### config.mk
export PLATFORM = ihp-sg13g2
export DESIGN_NAME = bmp_mem_arbiter
export DESIGN_NICKNAME = d
export VERILOG_FILES = /design/src/rtl/bmp_mem_arbiter_pkg.sv /design/src/rtl/bmp_mem_arbiter_rr_pick.sv /design/src/rtl/bmp_mem_arbiter.sv
export SDC_FILE = /design/constraint.sdc
export NUM_CORES = 1
export LEC_CHECK = 0
export BUFFER_PORTS_ARGS = -buffer_cell sg13g2_buf_2
export CORE_ASPECT_RATIO = 0.6
export CORE_MARGIN = 22
export CORE_UTILIZATION = 32
export DETAILED_ROUTE_END_ITERATION = 8
export GPL_TIMING_DRIVEN = 1
export PLACE_DENSITY = 0.74
export SLEW_MARGIN = 10
export SYNTH_ARGS = -nofsm -noshare
export SYNTH_HDL_FRONTEND = slang
export SYNTH_SLANG_ARGS = --single-unit
### constraint.sdc
create_clock -name clk -period 2.1 [get_ports clk]
set_input_delay 0.105 -clock clk [delete_from_list [all_inputs] [get_ports clk]]
set_output_delay 0.105 -clock clk [all_outputs]
set_load 0.05 [all_outputs]
### src/rtl/bmp_mem_arbiter_pkg.sv
// Shared constants and state encoding for the BMP memory arbiter.
//   ADDR_WIDTH_DEFAULT / BYTE_WIDTH_DEFAULT : byte address / data widths
//   N_REQ_DEFAULT                            : number of image engines
//   MAX_BURST_DEFAULT                        : owner accesses before forced hand-off
//   arb_state_e                              : IDLE / BUSY / DRAIN (2-bit encodings)
package bmp_mem_arbiter_pkg;

  localparam int unsigned ADDR_WIDTH_DEFAULT = 16;
  localparam int unsigned BYTE_WIDTH_DEFAULT = 8;
  localparam int unsigned N_REQ_DEFAULT      = 4;
  localparam int unsigned MAX_BURST_DEFAULT  = 16;

  typedef enum logic [1:0] {
    ARB_IDLE  = 2'd0,
    ARB_BUSY  = 2'd1,
    ARB_DRAIN = 2'd2
  } arb_state_e;

endpackage

### src/rtl/bmp_mem_arbiter_rr_pick.sv
// Combinational round-robin selector: picks the first asserted request at or
// after i_ptr, wrapping around.
//   i_req   : request vector
//   i_ptr   : index of the highest-priority requester
//   o_pick  : one-hot selected requester (zero when no request)
//   o_idx   : index of the selected requester (zero when no request)
module bmp_mem_arbiter_rr_pick #(
  parameter int unsigned N_REQ = 4,
  parameter int unsigned IDX_W = $clog2(N_REQ)
) (
  input  logic [N_REQ-1:0] i_req,
  input  logic [IDX_W-1:0] i_ptr,
  output logic [N_REQ-1:0] o_pick,
  output logic [IDX_W-1:0] o_idx
);

  logic w_found;

  // Two linear passes (upper segment from the pointer, then the wrapped lower
  // segment) avoid a modulo index and keep the priority order explicit.
  always_comb begin
    o_pick  = '0;
    o_idx   = '0;
    w_found = 1'b0;
    for (int unsigned k = 0; k < N_REQ; k++) begin
      if (!w_found && (k >= 32'(i_ptr)) && i_req[k]) begin
        o_pick[k] = 1'b1;
        o_idx     = IDX_W'(k);
        w_found   = 1'b1;
      end
    end
    for (int unsigned k = 0; k < N_REQ; k++) begin
      if (!w_found && (k < 32'(i_ptr)) && i_req[k]) begin
        o_pick[k] = 1'b1;
        o_idx     = IDX_W'(k);
        w_found   = 1'b1;
      end
    end
  end

endmodule

### src/rtl/bmp_mem_arbiter.sv
// Round-robin arbiter sharing the byte-wide ROM read port and RAM write port
// between N_REQ image engines, with a burst limit forcing hand-off when other
// engines are waiting.
//   clk, rst_n       : clock, asynchronous active-low reset
//   req              : per-engine ownership request (level)
//   req_ren/req_wen  : per-engine ROM read / RAM write strobes
//   req_rom_addr     : flattened ROM addresses, engine k at [k*ADDR_WIDTH +: ADDR_WIDTH]
//   req_ram_addr     : flattened RAM addresses
//   req_ram_in       : flattened RAM write data
//   ROM_out          : ROM read data, valid the cycle after ROM_ren
//   gnt              : registered one-hot grant
//   rd_valid         : one-hot tag saying which engine ROM_out belongs to
//   rd_data          : ROM_out pass-through
//   ROM_ren/ROM_addr : muxed ROM read port
//   RAM_wen/RAM_addr/RAM_in : muxed RAM write port
//   busy             : an owner exists
//   owner_id         : index of the current owner, 0 when idle
module bmp_mem_arbiter
  import bmp_mem_arbiter_pkg::*;
#(
  parameter int unsigned N_REQ      = N_REQ_DEFAULT,
  parameter int unsigned ADDR_WIDTH = ADDR_WIDTH_DEFAULT,
  parameter int unsigned BYTE_WIDTH = BYTE_WIDTH_DEFAULT,
  parameter int unsigned MAX_BURST  = MAX_BURST_DEFAULT
) (
  input  logic                          clk,
  input  logic                          rst_n,
  input  logic [N_REQ-1:0]              req,
  input  logic [N_REQ-1:0]              req_ren,
  input  logic [N_REQ-1:0]              req_wen,
  input  logic [N_REQ*ADDR_WIDTH-1:0]   req_rom_addr,
  input  logic [N_REQ*ADDR_WIDTH-1:0]   req_ram_addr,
  input  logic [N_REQ*BYTE_WIDTH-1:0]   req_ram_in,
  input  logic [BYTE_WIDTH-1:0]         ROM_out,
  output logic [N_REQ-1:0]              gnt,
  output logic [N_REQ-1:0]              rd_valid,
  output logic [BYTE_WIDTH-1:0]         rd_data,
  output logic                          ROM_ren,
  output logic [ADDR_WIDTH-1:0]         ROM_addr,
  output logic                          RAM_wen,
  output logic [ADDR_WIDTH-1:0]         RAM_addr,
  output logic [BYTE_WIDTH-1:0]         RAM_in,
  output logic                          busy,
  output logic [2:0]                    owner_id
);

  localparam int unsigned IDX_W = $clog2(N_REQ);
  localparam int unsigned CNT_W = $clog2(MAX_BURST + 1);
  localparam logic [CNT_W-1:0] CNT_MAX = CNT_W'(MAX_BURST);

  arb_state_e       r_state, w_state_nxt;
  logic [N_REQ-1:0] r_gnt, w_gnt_nxt;
  logic [N_REQ-1:0] r_rd_valid;
  logic [IDX_W-1:0] r_owner, w_owner_nxt;
  logic [IDX_W-1:0] r_ptr, w_ptr_nxt;
  logic [CNT_W-1:0] r_cnt, w_cnt_nxt, w_cnt_acc;

  logic [N_REQ-1:0] w_pick;
  logic [IDX_W-1:0] w_pick_idx;
  logic             w_ren, w_wen, w_owner_req, w_others, w_release;
  logic [ADDR_WIDTH-1:0] w_rom_addr, w_ram_addr;
  logic [BYTE_WIDTH-1:0] w_ram_in;

  bmp_mem_arbiter_rr_pick #(
    .N_REQ (N_REQ),
    .IDX_W (IDX_W)
  ) u_pick (
    .i_req  (req),
    .i_ptr  (r_ptr),
    .o_pick (w_pick),
    .o_idx  (w_pick_idx)
  );

  // r_gnt is one-hot in BUSY and zero elsewhere, so gating everything by it
  // both selects the owner and forces the ports to zero outside BUSY.
  always_comb begin
    w_rom_addr = '0;
    w_ram_addr = '0;
    w_ram_in   = '0;
    for (int unsigned k = 0; k < N_REQ; k++) begin
      if (r_gnt[k]) begin
        w_rom_addr = req_rom_addr[k*ADDR_WIDTH +: ADDR_WIDTH];
        w_ram_addr = req_ram_addr[k*ADDR_WIDTH +: ADDR_WIDTH];
        w_ram_in   = req_ram_in[k*BYTE_WIDTH +: BYTE_WIDTH];
      end
    end
  end

  assign w_ren       = |(req_ren & r_gnt);
  assign w_wen       = |(req_wen & r_gnt);
  assign w_owner_req = |(req & r_gnt);
  assign w_others    = |(req & ~r_gnt);

  // Count including this cycle's access, so a tenure ends after exactly
  // MAX_BURST accesses while the final strobe is still accepted.
  assign w_cnt_acc = ((w_ren || w_wen) && (r_cnt != CNT_MAX)) ? r_cnt + 1'b1 : r_cnt;
  assign w_release = !w_owner_req || ((w_cnt_acc == CNT_MAX) && w_others);

  always_comb begin
    w_state_nxt = r_state;
    w_gnt_nxt   = r_gnt;
    w_owner_nxt = r_owner;
    w_ptr_nxt   = r_ptr;
    w_cnt_nxt   = r_cnt;
    case (r_state)
      ARB_IDLE, ARB_DRAIN: begin
        if (|req) begin
          w_state_nxt = ARB_BUSY;
          w_gnt_nxt   = w_pick;
          w_owner_nxt = w_pick_idx;
          w_cnt_nxt   = '0;
        end else begin
          w_state_nxt = ARB_IDLE;
        end
      end
      ARB_BUSY: begin
        w_cnt_nxt = w_cnt_acc;
        if (w_release) begin
          w_state_nxt = ARB_DRAIN;
          w_gnt_nxt   = '0;
          w_owner_nxt = '0;
          w_ptr_nxt   = (r_owner == IDX_W'(N_REQ - 1)) ? '0 : r_owner + 1'b1;
        end
      end
      default: begin
        w_state_nxt = ARB_IDLE;
        w_gnt_nxt   = '0;
        w_owner_nxt = '0;
      end
    endcase
  end

  always_ff @(posedge clk or negedge rst_n) begin
    if (!rst_n) begin
      r_state    <= ARB_IDLE;
      r_gnt      <= '0;
      r_owner    <= '0;
      r_ptr      <= '0;
      r_cnt      <= '0;
      r_rd_valid <= '0;
    end else begin
      r_state    <= w_state_nxt;
      r_gnt      <= w_gnt_nxt;
      r_owner    <= w_owner_nxt;
      r_ptr      <= w_ptr_nxt;
      r_cnt      <= w_cnt_nxt;
      // Tag with the owner at issue time; survives the release into DRAIN.
      r_rd_valid <= req_ren & r_gnt;
    end
  end

  assign gnt      = r_gnt;
  assign rd_valid = r_rd_valid;
  assign rd_data  = ROM_out;
  assign ROM_ren  = w_ren;
  assign ROM_addr = w_rom_addr;
  assign RAM_wen  = w_wen;
  assign RAM_addr = w_ram_addr;
  assign RAM_in   = w_ram_in;
  assign busy     = (r_state == ARB_BUSY);
  assign owner_id = 3'(r_owner);

endmodule

### ihp-sg13g2_excerpts/config.mk
# Some lines of ihp-sg13g2/config.mk
# The design's config.mk overrides what is set with ?=.
export DONT_USE_CELLS += \
sg13g2_lgcp_1 \
sg13g2_sighold \
sg13g2_slgcp_1 \
sg13g2_dfrbp_2
export IO_PLACER_V ?= Metal2
export IO_PLACER_H ?= Metal3
export CORE_MARGIN ?= 17.5
export PLACE_DENSITY ?= 0.65
export MIN_ROUTING_LAYER    ?= Metal2
export MAX_ROUTING_LAYER    ?= Metal5
### ihp-sg13g2_excerpts/tech.lef
# Some lines of ihp-sg13g2/lef/sg13g2_tech.lef
LAYER Metal2
  TYPE ROUTING ;
  DIRECTION VERTICAL ;
  PITCH 0.48 ;
  WIDTH 0.20 ;
END Metal2
LAYER Metal3
  TYPE ROUTING ;
  DIRECTION HORIZONTAL ;
  PITCH 0.42 ;
  WIDTH 0.20 ;
END Metal3
LAYER Metal4
  TYPE ROUTING ;
  DIRECTION VERTICAL ;
  PITCH 0.48 ;
  WIDTH 0.20 ;
END Metal4
LAYER Metal5
  TYPE ROUTING ;
  DIRECTION HORIZONTAL ;
  PITCH 0.42 ;
  WIDTH 0.20 ;
END Metal5
# Some lines of ihp-sg13g2/lef/sg13g2_stdcell.lef
SITE CoreSite
  CLASS CORE ;
  SIZE 0.48 BY 3.78 ;
END CoreSite
### ihp-sg13g2_excerpts/setRC.tcl
# Some lines of ihp-sg13g2/setRC.tcl
# kohm/um and pF/um, for estimates until the routed wires are extracted.
set_layer_rc -layer Metal2 -resistance 2.53519E-03 -capacitance 1.69121E-04
set_layer_rc -layer Metal3 -resistance 1.54329E-03 -capacitance 1.82832E-04
set_layer_rc -layer Metal4 -resistance 6.31424E-04 -capacitance 1.66454E-04
set_layer_rc -layer Metal5 -resistance 6.84051E-04 -capacitance 8.57431E-05
set_wire_rc -signal -resistance 2.07259E-03 -capacitance 1.73072E-04
set_wire_rc -clock -resistance 2.48603E-03 -capacitance 1.44812E-04
### ihp-sg13g2_excerpts/cells.lib
/* Excerpt of the cell library that the flow read, with its values unchanged. Cells: for some kinds
   of gate, the type with the most instances after synthesis (run 1). Some cells of the worst setup
   path after layout (run 1) are included. Some of that path's arcs have their delay table, in full.
   Where several tables fit an arc's edges, the slowest sets its delay; tables that set no delay on
   this path are left out. Other cells, attributes and tables are omitted. */
/* ihp-sg13g2/lib/sg13g2_stdcell_typ_1p20V_25C.lib */
library (sg13g2_stdcell_typ_1p20V_25C) {
  delay_model : table_lookup;
  capacitive_load_unit (1,pf);
  leakage_power_unit : "1pW";
  time_unit : "1ns";
  voltage_unit : "1V";
  nom_temperature : 25;
  nom_voltage : 1.2;
  operating_conditions (sg13g2_stdcell_typ_1p20V_25C) {
    process : 1;
    temperature : 25;
    voltage : 1.2;
  }
  lu_table_template (TIMING_DELAY_7x7ds1) {
    variable_1 : input_net_transition;
    variable_2 : total_output_net_capacitance;
  }
  cell (sg13g2_a22oi_1) {
    area : 10.8486;
    cell_leakage_power : 138.865;
    pin (Y) {
      direction : "output";
      function : "!((A1*A2)+(B1*B2))";
      timing () {
        related_pin : "B2";
        timing_sense : negative_unate;
        timing_type : combinational;
        when : "(A1 * !A2)";
        cell_rise (TIMING_DELAY_7x7ds1) {
          index_1 ("0.0186, 0.0966, 0.174, 0.3294, 0.6408, 1.263, 2.5074");
          index_2 ("0.001, 0.0234, 0.039, 0.0648, 0.108, 0.18, 0.3");
          values ( \
            "0.0488768, 0.181292, 0.271338, 0.41983, 0.66821, 1.08206, 1.77091", \
            "0.0767183, 0.216653, 0.307048, 0.455959, 0.704842, 1.11851, 1.80894", \
            "0.0944001, 0.250369, 0.341671, 0.49049, 0.739276, 1.15394, 1.84245", \
            "0.118289, 0.310258, 0.410019, 0.563008, 0.81227, 1.22599, 1.91567", \
            "0.150558, 0.4019, 0.523683, 0.69707, 0.958837, 1.37604, 2.06512", \
            "0.191179, 0.527392, 0.684325, 0.902302, 1.20882, 1.66016, 2.35871", \
            "0.240286, 0.68933, 0.902984, 1.18863, 1.58235, 2.12844, 2.91052" \
          );
        }
      }
    }
    pin (A1) {
      direction : "input";
      capacitance : 0.00310361;
    }
    pin (A2) {
      direction : "input";
      capacitance : 0.00309569;
    }
    pin (B1) {
      direction : "input";
      capacitance : 0.00303787;
    }
    pin (B2) {
      direction : "input";
      capacitance : 0.00301539;
    }
  }
  cell (sg13g2_buf_2) {
    area : 9.072;
    pin (X) {
      direction : "output";
      function : "A";
      timing () {
        related_pin : "A";
        timing_sense : positive_unate;
        timing_type : combinational;
        cell_fall (TIMING_DELAY_7x7ds1) {
          index_1 ("0.0186, 0.0966, 0.174, 0.3294, 0.6408, 1.263, 2.5074");
          index_2 ("0.001, 0.0468, 0.078, 0.1296, 0.216, 0.36, 0.6");
          values ( \
            "0.0610477, 0.122568, 0.157706, 0.215185, 0.311077, 0.470558, 0.736255", \
            "0.0973287, 0.160149, 0.195372, 0.252816, 0.348678, 0.508213, 0.773823", \
            "0.121182, 0.185907, 0.221283, 0.278717, 0.374545, 0.533945, 0.799671", \
            "0.154834, 0.224317, 0.259635, 0.317004, 0.4127, 0.572011, 0.837483", \
            "0.200369, 0.278554, 0.314848, 0.371552, 0.466412, 0.625818, 0.890958", \
            "0.25536, 0.348347, 0.386094, 0.442896, 0.537948, 0.696205, 0.961124", \
            "0.323575, 0.436744, 0.478766, 0.539276, 0.635419, 0.794093, 1.05872" \
          );
        }
      }
    }
    pin (A) {
      direction : "input";
      capacitance : 0.00261926;
    }
  }
  cell (sg13g2_dfrbpq_1) {
    area : 48.9888;
    pin (Q) {
      direction : "output";
      function : "IQ";
      timing () {
        related_pin : "CLK";
        timing_sense : non_unate;
        timing_type : rising_edge;
        cell_rise (TIMING_DELAY_7x7ds1) {
          index_1 ("0.0186, 0.0966, 0.174, 0.3294, 0.6408, 1.263, 2.5074");
          index_2 ("0.001, 0.0234, 0.039, 0.0648, 0.108, 0.18, 0.3");
          values ( \
            "0.156312, 0.221556, 0.264872, 0.336742, 0.456284, 0.655461, 0.98727", \
            "0.193883, 0.259702, 0.303134, 0.374646, 0.494267, 0.693571, 1.02603", \
            "0.219552, 0.28525, 0.328671, 0.400172, 0.519756, 0.718981, 1.05283", \
            "0.258003, 0.323679, 0.367198, 0.438686, 0.558207, 0.75734, 1.0894", \
            "0.313349, 0.378983, 0.422406, 0.494019, 0.613563, 0.812697, 1.14462", \
            "0.389671, 0.455303, 0.498808, 0.570266, 0.689911, 0.889149, 1.22102", \
            "0.492522, 0.55849, 0.601935, 0.673454, 0.793027, 0.992345, 1.32417" \
          );
        }
      }
    }
    pin (CLK) {
      direction : "input";
      capacitance : 0.00276968;
    }
    pin (D) {
      direction : "input";
      capacitance : 0.00141962;
    }
    pin (RESET_B) {
      direction : "input";
      capacitance : 0.00508666;
    }
    ff (IQ,IQN) {
      clear : "RESET_B'";
      clocked_on : "CLK";
      next_state : "D";
    }
  }
  cell (sg13g2_nand2_1) {
    area : 7.2576;
    cell_leakage_power : 81.2456;
    pin (Y) {
      direction : "output";
      function : "!(A*B)";
    }
    pin (A) {
      direction : "input";
      capacitance : 0.00288593;
    }
    pin (B) {
      direction : "input";
      capacitance : 0.00297812;
    }
  }
  cell (sg13g2_nor2_1) {
    area : 7.2576;
    cell_leakage_power : 82.9235;
    pin (Y) {
      direction : "output";
      function : "!(A+B)";
    }
    pin (A) {
      direction : "input";
      capacitance : 0.00304068;
    }
    pin (B) {
      direction : "input";
      capacitance : 0.00291906;
    }
  }
  cell (sg13g2_o21ai_1) {
    area : 9.072;
    cell_leakage_power : 126.64;
    pin (Y) {
      direction : "output";
      function : "!((A1+A2)*B1)";
    }
    pin (A1) {
      direction : "input";
      capacitance : 0.00337155;
    }
    pin (A2) {
      direction : "input";
      capacitance : 0.0033406;
    }
    pin (B1) {
      direction : "input";
      capacitance : 0.00320963;
    }
  }
}
# After elaboration in Yosys (flattened, before gate mapping)
# Cells that the tools add are included.
totals:
  register_bits: 19
  inputBits: 182
  output_inout_bits: 62
  wordCells: 103
op_classes:
  muxes: 43
  magnitude_cmp: 6
  n_reduce_logical: 34
  add_sub_neg: 2
  bitwise_logic: 5
  n_eq_ne: 7
op_table:
  columns: ["operator", "count"]
  rows:
  - ["16-bit two-way mux", 8]
  - ["8-bit two-way mux", 4]
  - ["4-bit OR reduction", 5]
  - ["2-bit two-way mux", 9]
  - ["4-bit AND", 4]
  - ["1-bit logical AND", 14]
  - ["1-bit two-way mux", 14]
  - ["5-bit two-way mux", 2]
  - ["5-bit one-hot mux with 2 select lines", 1]
  - ["4-bit two-way mux", 2]
  - ["2-bit one-hot mux with 2 select lines", 2]
  - ["4-bit one-hot mux with 2 select lines", 1]
  - ["1-bit logical NOT", 7]
  - ["2-bit AND reduction", 3]
  - ["5-bit by 1-bit adder with 5-bit output (second input constant)", 1]
  - ["5-bit == test (second input constant)", 1]
  - ["5-bit != test (second input constant)", 1]
  - ["2-bit == test (second input constant)", 2]
  - ["1-bit by 2-bit greater-or-equal comparator with 1-bit output (first input constant)", 2]
  - ["1-bit by 2-bit less-than comparator with 1-bit output (first input constant)", 2]
  - ["4-bit inverter", 1]
  - ["2-bit by 1-bit adder with 2-bit output (second input constant)", 1]
  - ["2-bit by 1-bit == test with 1-bit output (second input constant)", 1]
  - ["2-bit greater-or-equal comparator (first input constant)", 1]
  - ["7 further kinds", 8]

# Logic depth before layout (Yosys ltp)
# Gate-level depths: netlist (run 1).
logic_depth:
  depth_word: 28
  mapped_depth: 8
  depth_no_buf: 6

# Cells and area by module
# Synthesis (run 1) repeated with hierarchy kept, for this count alone.
unflattened:
  cells_unflattened: 371
  hier_area_um2: 4084.1
modules_own_cells:
  columns: ["module", "seq_area_each_um2", "cells_each", "area_per_inst_um2", "instances"]
  rows:
  - ["bmp_mem_arbiter", 930.8, 340, 3770.2, 1]
  - ["bmp_mem_arbiter_rr_pick", 0.0, 31, 313.9, 1]

# Worst setup path before layout (run 1)
# OpenSTA, ideal clock, no wires.
synth_timing:
  path_type: "register -> register"
  startpoint: "register r_gnt[0], in the netlist gnt[0]"
  endpoint: "register r_owner[0]"
  stages_incl_launch_ff: 8
  synth_period_minus_slack_ns: 1.556
  setup_slack_ns: 0.544
  n_path_buf: 1
  required_time_ns: 1.980
  arrival_time_ns: 1.436
  setup_time_ns: 0.120
  path_cell_list: "dfrbpq_1 > buf_8 > a22oi_1 > nand4_1 > a21o_1 > a221oi_1 > o21ai_1 > a21o_1"
synth_between:
  elab_chain_cells: 10
  elab_cells_between_ends: 18
  classes_between: "eq/ne: 2; mux: 1; bitwise: 5; reduce/logical: 10"
synth_rtl:
  columns: ["item", "line_no", "rtl"]
  rows:
  - ["start, declared", "bmp_mem_arbiter.sv:52", "logic [N_REQ-1:0] r_gnt, w_gnt_nxt;"]
  - ["start signal, assigned", "bmp_mem_arbiter.sv:143", "r_gnt <= w_gnt_nxt;"]
  - ["4-bit AND, on equally long branches", "bmp_mem_arbiter.sv:89, bmp_mem_arbiter.sv:90", null]
  - ["4-bit OR reduction, on equally long branches", "bmp_mem_arbiter.sv:89, bmp_mem_arbiter.sv:90", null]
  - ["1-bit logical OR", "bmp_mem_arbiter.sv:96", "assign w_cnt_acc = ((w_ren || w_wen) && (r_cnt != CNT_MAX)) ? r_cnt + 1'b1 : r_cnt;"]
  - ["1-bit logical AND", "bmp_mem_arbiter.sv:96", null]
  - ["5-bit two-way mux", "bmp_mem_arbiter.sv:96", null]
  - ["5-bit == test", "bmp_mem_arbiter.sv:97", "assign w_release = !w_owner_req || ((w_cnt_acc == CNT_MAX) && w_others);"]
  - ["1-bit logical AND", "bmp_mem_arbiter.sv:97", null]
  - ["1-bit logical OR *", "bmp_mem_arbiter.sv:97", null]
  - ["2-bit by 1-bit != test with 1-bit output (no line) *", null, null]
  - ["2-bit AND reduction (no line) *", null, null]
  - ["end signal, assigned", "bmp_mem_arbiter.sv:144", "r_owner <= w_owner_nxt;"]
  - ["end, declared", "bmp_mem_arbiter.sv:54", "logic [IDX_W-1:0] r_owner, w_owner_nxt;"]
# Every way passes the cells marked *; elsewhere a longest branch is shown, timed or not.
# A chain may end at the register's enable or synchronous reset.

# Final worst setup path (run 1)
layout_timing:
  startpoint: "register r_gnt[1], in the netlist gnt[1]"
  endpoint: "output ROM_addr[10]"
layout_between:
  elab_chain_cells: 3
layout_rtl:
  columns: ["item", "line_no", "rtl"]
  rows:
  - ["16-bit two-way mux (3 in a row)", "bmp_mem_arbiter.sv:81", "if (r_gnt[k]) begin"]
  - ["end, declared", "bmp_mem_arbiter.sv:39", "output logic [ADDR_WIDTH-1:0] ROM_addr,"]
# No other way between the ends.

# Cells and area after synthesis (run 1), for the excerpt's cell types
synth_cell_usage:
  columns: ["cell_type", "count", "area_um2"]
  rows:
  - ["o21ai_1", 51, 462.7]
  - ["a22oi_1", 49, 531.6]
  - ["nor2_1", 48, 348.4]
  - ["nand2_1", 47, 341.1]
  - ["dfrbpq_1", 19, 930.8]
  - ["types not in the excerpt (20)", 175, 1593.0]
  - ["all cells", 389, 4207.6]

# Worst setup path after layout (run 1), arc by arc
# With extracted wires. A load is pins plus wire; the timer also models wire resistance, so a delay can differ from the table's value at that load.
layout_launch:
  path_type: "register -> output"
  launch_clock_arrival_ns: 0.1394
layout_path_arcs:
  columns: ["cell_type", "arc", "edges", "input_wire_delay_ns", "input_slew_ns", "load_pF", "arc_delay_ns", "out_arrival_ns"]
  rows:
  - ["dfrbpq_1", "CLK -> Q", "rise -> rise", 0.0000, 0.0256, 0.0257, 0.2312, 0.3706]
  - ["buf_1", "A -> X", "rise -> rise", 0.0003, 0.1102, 0.0126, 0.1211, 0.4920]
  - ["buf_1", "A -> X", "rise -> rise", 0.0001, 0.0614, 0.0250, 0.1384, 0.6305]
  - ["buf_1", "A -> X", "rise -> rise", 0.0003, 0.1083, 0.0412, 0.2015, 0.8323]
  - ["buf_1", "A -> X", "rise -> rise", 0.0012, 0.1729, 0.0238, 0.1714, 1.0049]
  - ["buf_1", "A -> X", "rise -> rise", 0.0002, 0.1038, 0.0202, 0.1418, 1.1468]
  - ["nor2b_1", "A -> Y", "rise -> fall", 0.0001, 0.0905, 0.0035, 0.0498, 1.1967]
  - ["a22oi_1", "B2 -> Y", "fall -> rise", 0.0000, 0.0318, 0.0046, 0.0748, 1.2716]
  - ["nor2_1", "B -> Y", "rise -> fall", 0.0000, 0.0898, 0.0054, 0.0559, 1.3276]
  - ["a21oi_1", "B1 -> Y", "fall -> rise", 0.0001, 0.0521, 0.0061, 0.0872, 1.4148]
  - ["o21ai_1", "A2 -> Y", "rise -> fall", 0.0001, 0.0792, 0.0067, 0.0837, 1.4986]
  - ["buf_2", "A -> X", "fall -> fall", 0.0001, 0.0664, 0.0541, 0.1532, 1.6519]
layout_path_end:
  arrival_time_ns: 1.6527
  required_time_ns: 1.9950
  setup_slack_ns: 0.3423

==> results of run 1 <==
through the flow:
stage | total power (W) | utilization [%] | instance area (sq um)
floorplan | 0.00235 | - | 4210
global placement | 0.00302 | 48.9 | 6280
detailed placement | 0.00306 | 48.9 | 6280
CTS | 0.00334 | 49.8 | 6400
global route | 0.00354 | 49.8 | 6400
finish | 0.00333 | 49.8 | 6400
area by class of cell:
| cell class | count | area share (%) |
|---|---|---|
| timing repair buffer | 275 | 37.6 |
| multi-input combinational | 316 | 44.9 |
| inverter | 11 | 0.935 |
| sequential | 19 | 14.5 |
| tie | 1 | 0.113 |
| clock buffer | 5 | 1.84 |
| clock inverter | 1 | 0.0850 |
per-layer routing:
metal   GRT usage (%)  up-vias
Metal3           15.1       68
Metal4         0.0888        2
Metal5              0        -
Metal2           19.4     1538
Metal1              -     1834
how the worst max path moves through the flow:
stage | from | endpoint | slack (ps) | depth (start not counted)
6_report | gnt[1]$_DFFE_PN0P_ | ROM_addr[10] | 340 | 11
2_1_floorplan | gnt[0]$_DFFE_PN0P_ | r_owner[0]$_DFFE_PN0P_ | 540 | 7
4_1_cts | gnt[1]$_DFFE_PN0P_ | ROM_addr[10] | 350 | 11
5_1_grt | gnt[1]$_DFFE_PN0P_ | ROM_addr[10] | 190 | 11
3_5_place_dp | gnt[3]$_DFFE_PN0P_ | gnt[1]$_DFFE_PN0P_ | 460 | 6
3_3_place_gp | gnt[3]$_DFFE_PN0P_ | gnt[2]$_DFFE_PN0P_ | 510 | 6
synth_stat cells:
| cell | n |
|---|---|
| sg13g2_a21o_1 | 11 |
| sg13g2_a21oi_1 | 47 |
| sg13g2_a221oi_1 | 1 |
| sg13g2_a22oi_1 | 49 |
| sg13g2_and2_1 | 8 |
| sg13g2_and4_1 | 1 |
| sg13g2_buf_1 | 39 |
| sg13g2_buf_4 | 2 |
| sg13g2_buf_8 | 1 |
| sg13g2_dfrbpq_1 | 19 |
| sg13g2_inv_1 | 11 |
| sg13g2_mux2_1 | 3 |
| sg13g2_nand2_1 | 47 |
| sg13g2_nand2b_1 | 9 |
| sg13g2_nand3_1 | 1 |
| sg13g2_nand3b_1 | 1 |
| sg13g2_nand4_1 | 2 |
| sg13g2_nor2_1 | 48 |
| sg13g2_nor2b_1 | 32 |
| sg13g2_nor3_1 | 1 |
| sg13g2_nor4_1 | 1 |
| sg13g2_o21ai_1 | 51 |
| sg13g2_or2_1 | 2 |
| sg13g2_tielo | 1 |
| sg13g2_xor2_1 | 1 |
registers in the layout, summed over array words and instances (netlist names):
| name | count |
|---|---|
| r_ptr | 2 |
| r_cnt | 5 |
| r_owner | 2 |
| gnt | 4 |
| r_state | 2 |
| rd_valid | 4 |
power by group through the flow:
stage / Sequential [W] / Combinational (W) / Clock [W]
after floorplan: 0.000769 / 0.00158 / 0
after global placement: 0.000713 / 0.00231 / 0
after detailed placement: 0.000719 / 0.00234 / 0
after CTS: 0.000716 / 0.00235 / 0.000277
after global routing: 0.000725 / 0.00252 / 0.000295
final: 0.000714 / 0.00235 / 0.000271
kinds of logic (layout without fill, tap and decap cells):
| kind of cell | after synthesis | count (layout) | synth area share, % |
|---|---|---|---|
| AO/OA/AOI/OAI | 159 | 159 | 37.4 |
| AND/OR/NAND/NOR | 153 | 153 | 29.2 |
| buffers and inverters | 53 | 292 | 9.40 |
| flip-flops | 19 | 19 | 22.1 |
| multiplexers | 3 | 3 | 1.29 |
| other | 1 | 1 | 0.172 |
| XOR/XNOR | 1 | 1 | 0.345 |
==> impl_results.html, run 1 <==
<table>
<tr><th>Metric</th><th>Value</th></tr>
<tr><th colspan="2">Layout</th></tr>
<tr><td>Layout overhead on the synthesized area</td><td>52.1%</td></tr>
<tr><td>Final-layout fill cell count</td><td>slightly above 800</td></tr>
<tr><td>Footprint of the multi-input gates</td><td>2880 sq um</td></tr>
<tr><td>Fraction of final layout cells with drive strength greater than 1</td><td>36.8%</td></tr>
<tr><td>Highest-count cells in the layout ignoring fill and taps</td><td>sg13g2_buf_2 (226), sg13g2_o21ai_1 (51), sg13g2_a22oi_1 (49), sg13g2_buf_1 (49), sg13g2_nor2_1 (48)</td></tr>
<tr><td>Leading cell type in the layout, fill and taps excluded</td><td>sg13g2_buf_2</td></tr>
<tr><td>Post-layout net count</td><td>811</td></tr>
<tr><td>Count of placed standard cells in the final layout, fillers left out</td><td>about 630</td></tr>
<tr><td>Area occupied by registers</td><td>931 sq um</td></tr>
<tr><td>Diodes inserted</td><td>0</td></tr>
<tr><th colspan="2">Floorplan</th></tr>
<tr><td>Die footprint</td><td>25500 sq um</td></tr>
<tr><td>Die width</td><td>192 microns</td></tr>
<tr><td>Chip height</td><td>133 microns</td></tr>
<tr><td>Row count</td><td>23</td></tr>
<tr><td>Std-Cell Core Area</td><td>between 10000 and 15000 sq um</td></tr>
<tr><td>Number of top-level design ports</td><td>244</td></tr>
<tr><td>Starting density of the core</td><td>32.7%</td></tr>
<tr><td>Taps Inserted</td><td>0</td></tr>
<tr><th colspan="2">Clock tree</th></tr>
<tr><td>Clock tree root buffer cell</td><td>sg13g2_buf_8</td></tr>
<tr><td>Post-CTS setup-driven buffer insertion count</td><td>0</td></tr>
<tr><td>H-tree Lvls</td><td>2</td></tr>
<tr><td>Count of instances resized after the clock tree is built</td><td>0</td></tr>
<tr><td>Count of clock tree sinks</td><td>19</td></tr>
<tr><td>TritonCTS clock tree</td><td>built</td></tr>
<tr><td>Inserted Clock Buffers</td><td>5</td></tr>
<tr><td>Count of hold buffers inserted by post-cts repair</td><td>0</td></tr>
<tr><td>Post-CTS clock slew at the launch and capture registers of the worst setup and hold paths</td><td>30 ps</td></tr>
<tr><td>Clock latency reported for the late side of the worst-skew pair</td><td>140 ps</td></tr>
<tr><td>Maximum count of clock buffers along a single path</td><td>2</td></tr>
<tr><th colspan="2">Power and ir drop</th></tr>
<tr><td>Part of the total power dissipated in sequential elements</td><td>21.4%</td></tr>
<tr><td>Standby leakage power</td><td>437 nW</td></tr>
<tr><td>Switching power share of the total</td><td>between 50% and 60%</td></tr>
<tr><td>Maximum ir drop on the vdd rail</td><td>6730 uV</td></tr>
<tr><td>Power spent charging and discharging nets</td><td>0.00178 W</td></tr>
<tr><td>Power density over the cells</td><td>520 nW/um^2</td></tr>
<tr><td>Combinational cell fraction of total power</td><td>70.4%</td></tr>
<tr><td>Clock network power share</td><td>8.1%</td></tr>
<tr><td>Internal power summed over all cells</td><td>~0.0015 W</td></tr>
<tr><th colspan="2">GRT</th></tr>
<tr><td>Total overflow reported by the global router</td><td>0</td></tr>
<tr><td>Antenna violations before repair</td><td>0</td></tr>
<tr><td>GRT Total Usage</td><td>8.53%</td></tr>
<tr><td>Global-route wire length before repair</td><td>24.5 mm</td></tr>
<tr><td>Largest net degree at the start of global routing</td><td>9</td></tr>
<tr><td>Vias in the first global route</td><td>3451</td></tr>
<tr><th colspan="2">Timing</th></tr>
<tr><td>Final critical-path share of the clock period</td><td>83.7%</td></tr>
<tr><td>Total Neg Setup Slack</td><td>0 ps</td></tr>
<tr><td>Tightest slew margin relative to the limit</td><td>85.4%</td></tr>
<tr><td>Max-fanout violation count</td><td>0</td></tr>
<tr><td># setup viols final</td><td>0</td></tr>
<tr><td>Setup Skew</td><td>1.84 ps</td></tr>
<tr><td>Max Clock Freq</td><td>569 MHz</td></tr>
<tr><td>Max Slew Vio Count</td><td>0</td></tr>
<tr><td>Worst setup slack after layout</td><td>342 ps</td></tr>
<tr><td>Unrepaired setup endpoints after global routing</td><td>no</td></tr>
<tr><td>Slew at the pin closest to its max-slew limit</td><td>366 ps</td></tr>
<tr><td>Hold Worst Slack</td><td>roughly 130 ps</td></tr>
<tr><td>Number of hold violations in the final report</td><td>0</td></tr>
<tr><td>Fin crit period</td><td>1760 ps</td></tr>
<tr><th colspan="2">Setup path</th></tr>
<tr><td>Startpoint type of the worst setup path</td><td>flop</td></tr>
<tr><td>Cells along the critical path</td><td>buf_1 &gt; buf_1 &gt; buf_1 &gt; buf_1 &gt; buf_1 &gt; nor2b_1 &gt; a22oi_1 &gt; nor2_1 &gt; a21oi_1 &gt; o21ai_1 &gt; buf_2</td></tr>
<tr><td>Arr. time, crit path</td><td>1650 ps</td></tr>
<tr><td>Reg2Reg Depth</td><td>6</td></tr>
<tr><td>Launch instance of the worst register-to-register path</td><td>gnt[3]$_DFFE_PN0P_</td></tr>
<tr><td>Crit path max-delay cell type</td><td>sg13g2_dfrbpq_1</td></tr>
<tr><td>Endpoint of the lowest-slack register-to-register path</td><td>gnt[3]$_DFFE_PN0P_</td></tr>
<tr><td>Combined buffer and inverter count along the critical path</td><td>6</td></tr>
<tr><td>WP data required</td><td>2000 ps</td></tr>
<tr><td>Max incr delay on CP</td><td>230 ps</td></tr>
<tr><td>Cell type with the highest occurrence count on the critical path</td><td>sg13g2_buf_1</td></tr>
<tr><td>Critical Path End Type</td><td>output port</td></tr>
<tr><td>Flop-to-flop setup slack</td><td>450 ps</td></tr>
<tr><td>Crit Path Category</td><td>flop to output port</td></tr>
<tr><td>Cell family with most CP delay</td><td>buffers and inverters</td></tr>
<tr><td>Crit path max fanout</td><td>8</td></tr>
<tr><th colspan="2">Placed design</th></tr>
<tr><td>DP Cell Count</td><td>622</td></tr>
<tr><td>Pre-CTS setup slack</td><td>about 460 ps</td></tr>
<tr><td>Number of buffer cells added on primary ports</td><td>226</td></tr>
<tr><td>HPWL after detailed placement</td><td>15.2 mm</td></tr>
<tr><td>RePlAce Congestion</td><td>0.619</td></tr>
<tr><th colspan="2">Drt</th></tr>
<tr><td>Residual DRC</td><td>0</td></tr>
<tr><td>Count of vias placed by the detailed router</td><td>3442</td></tr>
<tr><td>Number of nets with antenna violations after routing</td><td>0</td></tr>
<tr><td>Number of optimization iterations in the first detailed-route pass</td><td>4</td></tr>
<tr><td>Metal4 wirelength from detailed routing</td><td>slightly below 300 microns</td></tr>
<tr><td>Routed wire length</td><td>17.1 mm</td></tr>
<tr><td>Metal3 routed wirelength</td><td>8.45 mm</td></tr>
<tr><td>Average vias per placed instance</td><td>5.48</td></tr>
<tr><td>Top metal layer carrying routed signals</td><td>Metal5</td></tr>
<tr><td>Post-DR wirelength/cell</td><td>27.2 microns</td></tr>
<tr><td>Metal2 wire length</td><td>around 8.3 mm</td></tr>
<tr><td>Number of DRC markers in iteration 0</td><td>190</td></tr>
<tr><th colspan="2">Hold path</th></tr>
<tr><td>Min-delay worst type</td><td>primary input to flop</td></tr>
<tr><td>Depth of the worst hold-timing path</td><td>2</td></tr>
<tr><td>Hold_sp</td><td>req_ren[0]</td></tr>
<tr><td>Worst-case hold path end point</td><td>rd_valid[0]$_DFF_PN0_</td></tr>
<tr><th colspan="2">Synth</th></tr>
<tr><td>Main area contributors after synthesis</td><td>sg13g2_dfrbpq_1 (22%), sg13g2_a22oi_1 (13%), sg13g2_o21ai_1 (11%)</td></tr>
<tr><td>Synth Instances</td><td>389</td></tr>
<tr><td>Mapped cell area</td><td>4210 sq um</td></tr>
<tr><td>Dominant cell type by area after synthesis</td><td>sg13g2_dfrbpq_1</td></tr>
<tr><td>Average cell area after synthesis</td><td>approximately 11 sq um</td></tr>
<tr><td>Share of the synthesized area in the top cell type</td><td>22.1%</td></tr>
<tr><td>Number of library cell types mapped by synthesis</td><td>25</td></tr>
<tr><td>Register bit count reported by yosys</td><td>19</td></tr>
<tr><td>Sequential-to-total area share from yosys stat</td><td>22.1%</td></tr>
<tr><td>Number of nets produced by synthesis</td><td>571</td></tr>
<tr><td>Yosys warning total</td><td>1</td></tr>
<tr><th colspan="2">Outcome</th></tr>
<tr><td>Result of the run</td><td>finished, final reports clean</td></tr>
<tr><th colspan="2">Run</th></tr>
<tr><td>Max-cap viol count</td><td>0</td></tr>
</table>
No activity file was read; power rests on OpenSTA's default activity.
==> run 2: changes to the inputs <==
--- a/config.mk
+++ b/config.mk
@@ -11,7 +11,7 @@
 export CORE_UTILIZATION = 32
 export DETAILED_ROUTE_END_ITERATION = 8
 export GPL_TIMING_DRIVEN = 1
-export PLACE_DENSITY = 0.74
+export PLACE_DENSITY = 0.77
 export SLEW_MARGIN = 10
 export SYNTH_ARGS = -nofsm -noshare
 export SYNTH_HDL_FRONTEND = slang
==> constraint.sdc (replaced) <==
create_clock -name clk -period 1.4 [get_ports clk]
set_input_delay 0.07 -clock clk [delete_from_list [all_inputs] [get_ports clk]]
set_output_delay 0.07 -clock clk [all_outputs]
set_load 0.05 [all_outputs]
==> run 2 against run 1 <==
Net effect:
- combinational power increased by 63%
- non-clock buffer count increased by 9
- register-to-register slack got worse by 450 ps
- cell count increased by 1.6%
- total power increased by 59%
- clock power increased by 58%
- via count increased by 3.5%
- clock-buffer cell count increased by 1
- core utilization increased by 2.5 points
- first-iteration DRC count decreased by 18%
- sequential share of layout area decreased by 0.59 points
==> impl_results.html, run 2 (same netlist as run 1, synthesis figures left out) <==
<table>
<tr><th>Metric</th><th>Value</th></tr>
<tr><th colspan="2">Power and ir drop</th></tr>
<tr><td>Switching power share of the total</td><td>51.3% (-2.2 points)</td></tr>
<tr><td>Overall power</td><td>0.00531 W (+59%)</td></tr>
<tr><td>Standby leakage power</td><td>428 nW (-2.1%)</td></tr>
<tr><td>Clock network power share</td><td>8.1% (about the same)</td></tr>
<tr><td>Maximum ir drop on the vdd rail</td><td>22200 uV (+230%)</td></tr>
<tr><td>Internal power summed over all cells</td><td>0.00259 W (+67%)</td></tr>
<tr><td>Power density over the cells</td><td>790 nW/um^2 (+52%)</td></tr>
<tr><td>Power spent charging and discharging nets</td><td>0.00272 W (+53%)</td></tr>
<tr><td>Part of the total power dissipated in sequential elements</td><td>20.1% (-1.3 points)</td></tr>
<tr><td>Combinational cell fraction of total power</td><td>71.9% (+1.5 points)</td></tr>
<tr><th colspan="2">GRT</th></tr>
<tr><td>GRT Total Usage</td><td>8.48% (-0.054 points)</td></tr>
<tr><td>Vias in the first global route</td><td>3538 (+2.5%)</td></tr>
<tr><td>Global-route wire length before repair</td><td>24.5 mm (about the same)</td></tr>
<tr><td>Largest net degree at the start of global routing</td><td>9 (unchanged)</td></tr>
<tr><td>Total overflow reported by the global router</td><td>0 (unchanged)</td></tr>
<tr><td>Antenna violations before repair</td><td>0 (unchanged)</td></tr>
<tr><th colspan="2">Clock tree</th></tr>
<tr><td>Count of clock tree sinks</td><td>19 (unchanged)</td></tr>
<tr><td>TritonCTS clock tree</td><td>built</td></tr>
<tr><td>Post-CTS clock slew at the launch and capture registers of the worst setup and hold paths</td><td>30 ps (about the same)</td></tr>
<tr><td>Clock tree root buffer cell</td><td>sg13g2_buf_8</td></tr>
<tr><td>Count of hold buffers inserted by post-cts repair</td><td>0 (unchanged)</td></tr>
<tr><td>Inserted Clock Buffers</td><td>5 (unchanged)</td></tr>
<tr><td>H-tree Lvls</td><td>2 (unchanged)</td></tr>
<tr><td>Clock latency reported for the late side of the worst-skew pair</td><td>140 ps (about the same)</td></tr>
<tr><td>Maximum count of clock buffers along a single path</td><td>2 (unchanged)</td></tr>
<tr><th colspan="2">Floorplan</th></tr>
<tr><td>Die footprint</td><td>25500 sq um (unchanged)</td></tr>
<tr><td>Row count</td><td>23 (unchanged)</td></tr>
<tr><td>Taps Inserted</td><td>0 (unchanged)</td></tr>
<tr><td>Std-Cell Core Area</td><td>12900 sq um (unchanged)</td></tr>
<tr><td>Number of top-level design ports</td><td>244 (unchanged)</td></tr>
<tr><td>Chip height</td><td>133 microns (unchanged)</td></tr>
<tr><td>Die width</td><td>192 microns (unchanged)</td></tr>
<tr><td>Starting density of the core</td><td>32.7% (unchanged)</td></tr>
<tr><th colspan="2">Setup path</th></tr>
<tr><td>Flop-to-flop setup slack</td><td>3 ps (-450 ps)</td></tr>
<tr><td>WP data required</td><td>1420 ps (-580 ps)</td></tr>
<tr><td>Crit path max fanout</td><td>6 (-2)</td></tr>
<tr><td>Launch instance of the worst register-to-register path</td><td>gnt[1]$_DFFE_PN0P_</td></tr>
<tr><td>Critical Path End Type</td><td>flop</td></tr>
<tr><td>Reg2Reg Depth</td><td>8 (+2)</td></tr>
<tr><td>Crit Path Category</td><td>flop to flop</td></tr>
<tr><td>Startpoint type of the worst setup path</td><td>flop</td></tr>
<tr><td>Endpoint of the lowest-slack register-to-register path</td><td>gnt[3]$_DFFE_PN0P_</td></tr>
<tr><td>Arr. time, crit path</td><td>1420 ps (-230 ps)</td></tr>
<tr><th colspan="2">Timing</th></tr>
<tr><td>Max Slew Vio Count</td><td>0 (unchanged)</td></tr>
<tr><td>Setup Skew</td><td>2.50 ps (+0.663 ps)</td></tr>
<tr><td>Slew at the pin closest to its max-slew limit</td><td>231 ps (-136 ps)</td></tr>
<tr><td>Max-fanout violation count</td><td>0 (unchanged)</td></tr>
<tr><td>Fin crit period</td><td>1400 ps</td></tr>
<tr><td>Max Clock Freq</td><td>approximately 720 MHz</td></tr>
<tr><td>Unrepaired setup endpoints after global routing</td><td>yes</td></tr>
<tr><td>Tightest slew margin relative to the limit</td><td>90.8% (+5.4 points)</td></tr>
<tr><td>Number of hold violations in the final report</td><td>0 (unchanged)</td></tr>
<tr><td>Total Neg Setup Slack</td><td>0 ps (unchanged)</td></tr>
<tr><td># setup viols final</td><td>0 (unchanged)</td></tr>
<tr><td>Final critical-path share of the clock period</td><td>99.8%</td></tr>
<tr><th colspan="2">Layout</th></tr>
<tr><td>Top register by number of flip-flops</td><td>r_cnt</td></tr>
<tr><td>Flip-flop count of the largest register, all copies and words added</td><td>5 (unchanged)</td></tr>
<tr><td>Leading cell type in the layout, fill and taps excluded</td><td>sg13g2_buf_2</td></tr>
<tr><td>Area occupied by registers</td><td>938 sq um (+0.78%)</td></tr>
<tr><td>Layout overhead on the synthesized area</td><td>59.8%</td></tr>
<tr><td>Diodes inserted</td><td>0 (unchanged)</td></tr>
<tr><td>Final-layout fill cell count</td><td>801 (-2.4%)</td></tr>
<tr><td>Fraction of final layout cells with drive strength greater than 1</td><td>43.1% (+6.3 points)</td></tr>
<tr><td>Footprint of the multi-input gates</td><td>2890 sq um (+0.50%)</td></tr>
<tr><td>Post-layout net count</td><td>820 (+1.1%)</td></tr>
<tr><td>Count of placed standard cells in the final layout, fillers left out</td><td>638 (+1.6%)</td></tr>
<tr><td>Highest-count cells in the layout ignoring fill and taps</td><td>sg13g2_buf_2 (235), sg13g2_o21ai_1 (51), sg13g2_a22oi_1 (49), sg13g2_a21oi_1 (47), sg13g2_nand2_1 (47)</td></tr>
<tr><th colspan="2">Drt</th></tr>
<tr><td>Average vias per placed instance</td><td>5.59 (+1.9%)</td></tr>
<tr><td>Number of nets with antenna violations after routing</td><td>0 (unchanged)</td></tr>
<tr><td>Number of optimization iterations in the first detailed-route pass</td><td>4 (unchanged)</td></tr>
<tr><td>Count of vias placed by the detailed router</td><td>3564 (+3.5%)</td></tr>
<tr><td>Number of DRC markers in iteration 0</td><td>155 (-18%)</td></tr>
<tr><td>Routed wire length</td><td>17.3 mm (+1.2%)</td></tr>
<tr><td>Residual DRC</td><td>0 (unchanged)</td></tr>
<tr><td>Post-DR wirelength/cell</td><td>27.1 microns (-0.36%)</td></tr>
<tr><th colspan="2">Placed design</th></tr>
<tr><td>RePlAce Congestion</td><td>0.625 (+0.95%)</td></tr>
<tr><td>HPWL after detailed placement</td><td>15.2 mm (about the same)</td></tr>
<tr><td>Number of buffer cells added on primary ports</td><td>226 (unchanged)</td></tr>
<tr><td>DP Cell Count</td><td>627 (+0.80%)</td></tr>
<tr><th colspan="2">Outcome</th></tr>
<tr><td>Result of the run</td><td>finished, final reports clean</td></tr>
<tr><th colspan="2">Hold path</th></tr>
<tr><td>Min-delay worst type</td><td>primary input to flop</td></tr>
<tr><td>Worst-case hold path end point</td><td>rd_valid[0]$_DFF_PN0_</td></tr>
<tr><td>Hold_sp</td><td>req_ren[0]</td></tr>
<tr><td>Depth of the worst hold-timing path</td><td>2 (unchanged)</td></tr>
<tr><th colspan="2">Run</th></tr>
<tr><td>Max-cap viol count</td><td>0 (unchanged)</td></tr>
</table>
run 2: worst max path at each step:
stage	start	end	slack (ps)	cells past startpoint
after floorplan	gnt[0]$_DFFE_PN0P_	r_owner[0]$_DFFE_PN0P_	-40	7
after global routing	gnt[1]$_DFFE_PN0P_	gnt[0]$_DFFE_PN0P_	-70	8
after detailed placement	gnt[0]$_DFFE_PN0P_	ROM_addr[12]	-20	9
after CTS	gnt[1]$_DFFE_PN0P_	RAM_in[3]	10	8
after global placement	gnt[1]$_DFFE_PN0P_	RAM_in[0]	70	8
final	gnt[1]$_DFFE_PN0P_	gnt[3]$_DFFE_PN0P_	3	8
run 2: power groups by stage:
stage / Clock [W] / Sequential [W] / Combinational [W]
2_1_floorplan: 0 / 0.00116 / 0.00237
3_3_place_gp: 0 / 0.00106 / 0.00350
3_5_place_dp: 0 / 0.00107 / 0.00356
4_1_cts: 0.000436 / 0.00106 / 0.00366
5_1_grt: 0.000455 / 0.00108 / 0.00408
6_report: 0.000429 / 0.00107 / 0.00382
run 2: repair_timing:
action                                  CTS  global route
endpoints found under the setup margin   31            40
pin swaps                                 0             8
hold endpoints to repair                  0             0
setup buffers                             0             4
cloned                                    0             0
resized for setup                        29            34
run 2: metal layers:
metal | share of wire (%) | up-vias | wire length [microns] | GRT usage, %
Metal1 | - | 1856 | - | -
Metal2 | 49 | 1626 | 8400 | 19.5
Metal3 | 49 | 82 | 8540 | 14.9
Metal4 | 2.1 | 0 | 356 | 0
Metal5 | 0 | - | 0 | 0
run 2: critical path, stage by stage, from the launching register on:
cell	delay [ps]
sg13g2_dfrbpq_2	210
sg13g2_a22oi_1	110
sg13g2_nand4_1	140
sg13g2_buf_4	120
sg13g2_a21o_1	110
sg13g2_a221oi_1	230
sg13g2_o21ai_1	130
sg13g2_buf_4	110
sg13g2_a21o_1	120
run 2: area by class of cell:
cell class,instances,area share [%]
clock buffer,6,1.86
clock inverter,1,0.0809
inverter,11,0.890
multi-input combinational,316,43.0
sequential,19,13.9
tie,1,0.108
timing repair buffer,284,40.2
run 2: metrics by stage:
step / cell area (sq um) / setup WS (ps) / hold slack [ps] / utilization (%)
floorplan: 4210 / -43.7 / 161 / -
global placement: 6340 / 70.4 / 140 / 49.3
detailed placement: 6340 / -18.6 / 140 / 49.3
CTS: 6550 / 12.0 / 81.9 / 51.0
global route: 6730 / -67.6 / 82.6 / 52.3
finish: 6730 / 3.06 / 86.9 / 52.3
==> run 3: changes to the inputs <==
--- a/config.mk
+++ b/config.mk
@@ -5,13 +5,14 @@
 export SDC_FILE = /design/constraint.sdc
 export NUM_CORES = 1
 export LEC_CHECK = 0
+export ABC_AREA = 1
 export BUFFER_PORTS_ARGS = -buffer_cell sg13g2_buf_2
 export CORE_ASPECT_RATIO = 0.6
 export CORE_MARGIN = 22
 export CORE_UTILIZATION = 32
 export DETAILED_ROUTE_END_ITERATION = 8
 export GPL_TIMING_DRIVEN = 1
-export PLACE_DENSITY = 0.77
+export PLACE_DENSITY = 0.74
 export SLEW_MARGIN = 10
 export SYNTH_ARGS = -nofsm -noshare
 export SYNTH_HDL_FRONTEND = slang
==> constraint.sdc (replaced) <==
create_clock -name clk -period 1.75 [get_ports clk]
set_input_delay 0.0875 -clock clk [delete_from_list [all_inputs] [get_ports clk]]
set_output_delay 0.0875 -clock clk [all_outputs]
set_load 0.05 [all_outputs]
==> run 3 against run 2 <==
Net effect:
- wire length up 3.3%
- clock power is 23% lower
- non-clock buffer count shrank 15
- die area rose by 2.1%
- register-to-register slack improved by 250 ps
- global-route usage up 0.24 points
- core utilization is 2.1 points lower
- critical path depth did not move
- highest routed layer is now Metal5
==> impl_results.html, run 3 <==
<table>
<tr><th>Metric</th><th>Value</th></tr>
<tr><th colspan="2">Clock tree</th></tr>
<tr><td>Clock latency reported for the late side of the worst-skew pair</td><td>140 ps (about the same)</td></tr>
<tr><td>H-tree Lvls</td><td>2 (unchanged)</td></tr>
<tr><td>Maximum count of clock buffers along a single path</td><td>2 (unchanged)</td></tr>
<tr><td>Clock tree root buffer cell</td><td>sg13g2_buf_8</td></tr>
<tr><td>Inserted Clock Buffers</td><td>5 (unchanged)</td></tr>
<tr><td>Post-CTS setup-driven buffer insertion count</td><td>0 (unchanged)</td></tr>
<tr><td>Post-CTS clock slew at the launch and capture registers of the worst setup and hold paths</td><td>30 ps (about the same)</td></tr>
<tr><td>Count of clock tree sinks</td><td>19 (unchanged)</td></tr>
<tr><td>TritonCTS clock tree</td><td>built</td></tr>
<tr><th colspan="2">Placed design</th></tr>
<tr><td>Number of buffer cells added on primary ports</td><td>226 (unchanged)</td></tr>
<tr><td>HPWL after detailed placement</td><td>16.0 mm (+5.1%)</td></tr>
<tr><td>RePlAce Congestion</td><td>0.619 (-0.99%)</td></tr>
<tr><td>DP Cell Count</td><td>657 (+4.8%)</td></tr>
<tr><th colspan="2">Setup path</th></tr>
<tr><td>Max incr delay on CP</td><td>270 ps (+40 ps)</td></tr>
<tr><td>Endpoint of the lowest-slack register-to-register path</td><td>gnt[0]$_DFFE_PN0P_</td></tr>
<tr><td>Flop-to-flop setup slack</td><td>250 ps (+250 ps)</td></tr>
<tr><td>Arr. time, crit path</td><td>1520 ps (+100 ps)</td></tr>
<tr><td>Crit path max-delay cell type</td><td>sg13g2_dfrbpq_1</td></tr>
<tr><td>Cells along the critical path</td><td>buf_2 &gt; buf_1 &gt; buf_2 &gt; buf_1 &gt; nand2_1 &gt; a21o_1 &gt; a22oi_1 &gt; buf_2</td></tr>
<tr><td>WP data required</td><td>1660 ps (+240 ps)</td></tr>
<tr><td>Crit Path Category</td><td>flop to output port</td></tr>
<tr><td>Crit path max fanout</td><td>8 (+2)</td></tr>
<tr><td>Critical Path End Type</td><td>output port</td></tr>
<tr><td>Launch instance of the worst register-to-register path</td><td>gnt[2]$_DFFE_PN0P_</td></tr>
<tr><td>Reg2Reg Depth</td><td>12 (+4)</td></tr>
<tr><td>Startpoint type of the worst setup path</td><td>flop</td></tr>
<tr><td>Cell type with the highest occurrence count on the critical path</td><td>sg13g2_buf_2</td></tr>
<tr><th colspan="2">Synth</th></tr>
<tr><td>Sequential-to-total area share from yosys stat</td><td>21.5% (-0.62 points)</td></tr>
<tr><td>Dominant cell type by area after synthesis</td><td>sg13g2_nand2_1</td></tr>
<tr><td>Average cell area after synthesis</td><td>10.2 sq um (-5.6%)</td></tr>
<tr><td>Number of library cell types mapped by synthesis</td><td>22 (-12%)</td></tr>
<tr><td>Top-count cell post-synth</td><td>sg13g2_nand2_1</td></tr>
<tr><td>Most used flip-flop cell after synthesis</td><td>sg13g2_dfrbpq_1</td></tr>
<tr><td>Mapped cell area</td><td>4330 sq um (+2.9%)</td></tr>
<tr><td>Register bit count reported by yosys</td><td>19 (unchanged)</td></tr>
<tr><td>Yosys warning total</td><td>1 (unchanged)</td></tr>
<tr><td>Number of nets produced by synthesis</td><td>606 (+6.1%)</td></tr>
<tr><td>Synth Instances</td><td>424 (+9.0%)</td></tr>
<tr><td>Most instantiated cells after synthesis</td><td>sg13g2_nand2_1 (130), sg13g2_inv_1 (67), sg13g2_a21oi_1 (43), sg13g2_a22oi_1 (43), sg13g2_a21o_1 (40)</td></tr>
<tr><td>Share of the synthesized area in the top cell type</td><td>21.8% (-0.33 points)</td></tr>
<tr><td>Main area contributors after synthesis</td><td>sg13g2_nand2_1 (22%), sg13g2_dfrbpq_1 (21%), sg13g2_a21o_1 (12%)</td></tr>
<tr><th colspan="2">Drt</th></tr>
<tr><td>Average vias per placed instance</td><td>5.45 (-2.4%)</td></tr>
<tr><td>Number of optimization iterations in the first detailed-route pass</td><td>4 (unchanged)</td></tr>
<tr><td>Post-DR wirelength/cell</td><td>26.9 microns (-0.58%)</td></tr>
<tr><td>Number of nets with antenna violations after routing</td><td>0 (unchanged)</td></tr>
<tr><td>Routed wire length</td><td>17.9 mm (+3.3%)</td></tr>
<tr><td>Number of DRC markers in iteration 0</td><td>255 (+65%)</td></tr>
<tr><td>Count of vias placed by the detailed router</td><td>3614 (+1.4%)</td></tr>
<tr><td>Residual DRC</td><td>0 (unchanged)</td></tr>
<tr><th colspan="2">GRT</th></tr>
<tr><td>Antenna violations before repair</td><td>0 (unchanged)</td></tr>
<tr><td>Global-route wire length before repair</td><td>25.4 mm (+3.5%)</td></tr>
<tr><td>Largest net degree at the start of global routing</td><td>9 (unchanged)</td></tr>
<tr><td>Total overflow reported by the global router</td><td>0 (unchanged)</td></tr>
<tr><td>Vias in the first global route</td><td>3573 (+0.99%)</td></tr>
<tr><td>GRT Total Usage</td><td>8.72% (+0.24 points)</td></tr>
<tr><th colspan="2">Floorplan</th></tr>
<tr><td>Number of top-level design ports</td><td>244 (unchanged)</td></tr>
<tr><td>Die width</td><td>194 microns (+1.1%)</td></tr>
<tr><td>Chip height</td><td>134 microns (+0.96%)</td></tr>
<tr><td>Std-Cell Core Area</td><td>13000 sq um (+1.3%)</td></tr>
<tr><td>Die footprint</td><td>26000 sq um (+2.1%)</td></tr>
<tr><td>Starting density of the core</td><td>33.3% (+0.51 points)</td></tr>
<tr><td>Taps Inserted</td><td>0 (unchanged)</td></tr>
<tr><td>Row count</td><td>23 (unchanged)</td></tr>
<tr><th colspan="2">Power and ir drop</th></tr>
<tr><td>Clock network power share</td><td>7.6% (-0.5 points)</td></tr>
<tr><td>Switching power share of the total</td><td>55.0% (+3.7 points)</td></tr>
<tr><td>Part of the total power dissipated in sequential elements</td><td>19.8% (-0.3 points)</td></tr>
<tr><td>Maximum ir drop on the vdd rail</td><td>24900 uV (+12%)</td></tr>
<tr><td>Power spent charging and discharging nets</td><td>0.00239 W (-12%)</td></tr>
<tr><td>Standby leakage power</td><td>439 nW (+2.7%)</td></tr>
<tr><td>Combinational cell fraction of total power</td><td>72.7% (+0.8 points)</td></tr>
<tr><td>Internal power summed over all cells</td><td>0.00196 W (-24%)</td></tr>
<tr><td>Power density over the cells</td><td>665 nW/um^2 (-16%)</td></tr>
<tr><th colspan="2">Layout</th></tr>
<tr><td>Leading cell type in the layout, fill and taps excluded</td><td>sg13g2_buf_2</td></tr>
<tr><td>Fraction of final layout cells with drive strength greater than 1</td><td>37.1% (-6.0 points)</td></tr>
<tr><td>Flip-flop count of the largest register, all copies and words added</td><td>5 (unchanged)</td></tr>
<tr><td>Top register by number of flip-flops</td><td>r_cnt</td></tr>
<tr><td>Highest-count cells in the layout ignoring fill and taps</td><td>sg13g2_buf_2 (230), sg13g2_nand2_1 (130), sg13g2_inv_1 (68), sg13g2_a21oi_1 (43), sg13g2_a22oi_1 (43)</td></tr>
<tr><td>Final-layout fill cell count</td><td>816 (+1.9%)</td></tr>
<tr><td>Area occupied by registers</td><td>931 sq um (-0.77%)</td></tr>
<tr><td>Post-layout net count</td><td>846 (+3.2%)</td></tr>
<tr><td>Diodes inserted</td><td>0 (unchanged)</td></tr>
<tr><td>Layout overhead on the synthesized area</td><td>51.2%</td></tr>
<tr><td>Count of placed standard cells in the final layout, fillers left out</td><td>663 (+3.9%)</td></tr>
<tr><td>Footprint of the multi-input gates</td><td>2750 sq um (-4.8%)</td></tr>
<tr><th colspan="2">Timing</th></tr>
<tr><td>Unrepaired setup endpoints after global routing</td><td>no</td></tr>
<tr><td>Slew at the pin closest to its max-slew limit</td><td>321 ps (+90.4 ps)</td></tr>
<tr><td>Final critical-path share of the clock period</td><td>91.6%</td></tr>
<tr><td>Total Neg Setup Slack</td><td>0 ps (unchanged)</td></tr>
<tr><td>Max Slew Vio Count</td><td>0 (unchanged)</td></tr>
<tr><td>Fin crit period</td><td>1600 ps</td></tr>
<tr><td>Setup Skew</td><td>3.72 ps (+1.22 ps)</td></tr>
<tr><td>Number of hold violations in the final report</td><td>0 (unchanged)</td></tr>
<tr><td>Max Clock Freq</td><td>624 MHz</td></tr>
<tr><td># setup viols final</td><td>0 (unchanged)</td></tr>
<tr><td>Tightest slew margin relative to the limit</td><td>87.2% (-3.6 points)</td></tr>
<tr><td>Max-fanout violation count</td><td>0 (unchanged)</td></tr>
<tr><th colspan="2">Run</th></tr>
<tr><td>Max-cap viol count</td><td>0 (unchanged)</td></tr>
<tr><th colspan="2">Hold path</th></tr>
<tr><td>Worst-case hold path end point</td><td>rd_valid[0]$_DFF_PN0_</td></tr>
<tr><td>Hold_sp</td><td>req_ren[0]</td></tr>
<tr><td>Depth of the worst hold-timing path</td><td>3 (+1)</td></tr>
<tr><td>Min-delay worst type</td><td>primary input to flop</td></tr>
<tr><th colspan="2">Outcome</th></tr>
<tr><td>Result of the run</td><td>finished, final reports clean</td></tr>
</table>
## run 3: area by class of cell
class                           instances  area share [%]
Clock buffer                            5            1.80
Clock inverter                          1          0.0831
Inverter                               67            5.57
Multi-Input combinational cell        301            42.0
Sequential cell                        19            14.2
Tie cell                                1           0.111
Timing Repair Buffer                  269            36.2
## run 3: worst max-delay path by stage
stage / to / start / slack (ps) / cells past startpoint
2_1_floorplan: gnt[0]$_DFFE_PN0P_ / gnt[1]$_DFFE_PN0P_ / 280 / 13
3_3_place_gp: ROM_addr[8] / gnt[2]$_DFFE_PN0P_ / 280 / 7
3_5_place_dp: ROM_addr[11] / gnt[1]$_DFFE_PN0P_ / 250 / 8
4_1_cts: ROM_addr[11] / gnt[1]$_DFFE_PN0P_ / 90 / 8
5_1_grt: ROM_addr[11] / gnt[1]$_DFFE_PN0P_ / 20 / 8
6_report: ROM_addr[11] / gnt[1]$_DFFE_PN0P_ / 150 / 8
## run 3: power groups by stage
stage,combinational [W],clock (W),sequential [W]
after floorplan,0.00210,0,0.000938
after global placement,0.00310,0,0.000859
after detailed placement,0.00315,0,0.000867
after CTS,0.00316,0.000337,0.000861
after global routing,0.00337,0.000352,0.000872
final,0.00316,0.000330,0.000861
## run 3: metal layers
layer | GRT usage, % | vias to the layer above | wire length, microns
Metal4 | 0 | 6 | 522
Metal3 | 14.2 | 116 | 8150
Metal1 | - | 1861 | -
Metal2 | 21.5 | 1631 | 9170
Metal5 | 0 | - | 14
## run 3: worst max-delay path: cells and delay by family, from the launching register on
| kind | cells | cell delay [ps] |
|---|---|---|
| AND/OR/NAND/NOR | 1 | 90 |
| AO/OA/AOI/OAI | 2 | 210 |
| buffers and inverters | 5 | 820 |
| flip-flops | 1 | 270 |
## run 3: timing repair
| item | 4_1_cts | 5_1_grt |
|---|---|---|
| setup endpoints to repair | 0 | 3 |
| hold buffers | 0 | 0 |
| resized for setup | 0 | 2 |
## run 3: through the flow
stage	hold slack, ps	setup slack [ps]	utilization (%)	total power (W)	area, sq um
2_1_floorplan	177	281	-	0.00304	4330
3_3_place_gp	175	279	49.3	0.00396	6420
3_5_place_dp	175	250	49.3	0.00401	6420
4_1_cts	105	94.7	50.3	0.00435	6540
5_1_grt	105	18.6	50.3	0.00459	6550
6_report	110	147	50.3	0.00436	6550
## run 3: cells by family after synthesis
group                     synth area share, %
DFF                                      21.5
other                                   0.168
buffers and inverters                    14.8
AOI/OAI and AO/OA                        32.8
and+or+nand+nor                          29.7
xor gates and xnor gates                 1.01
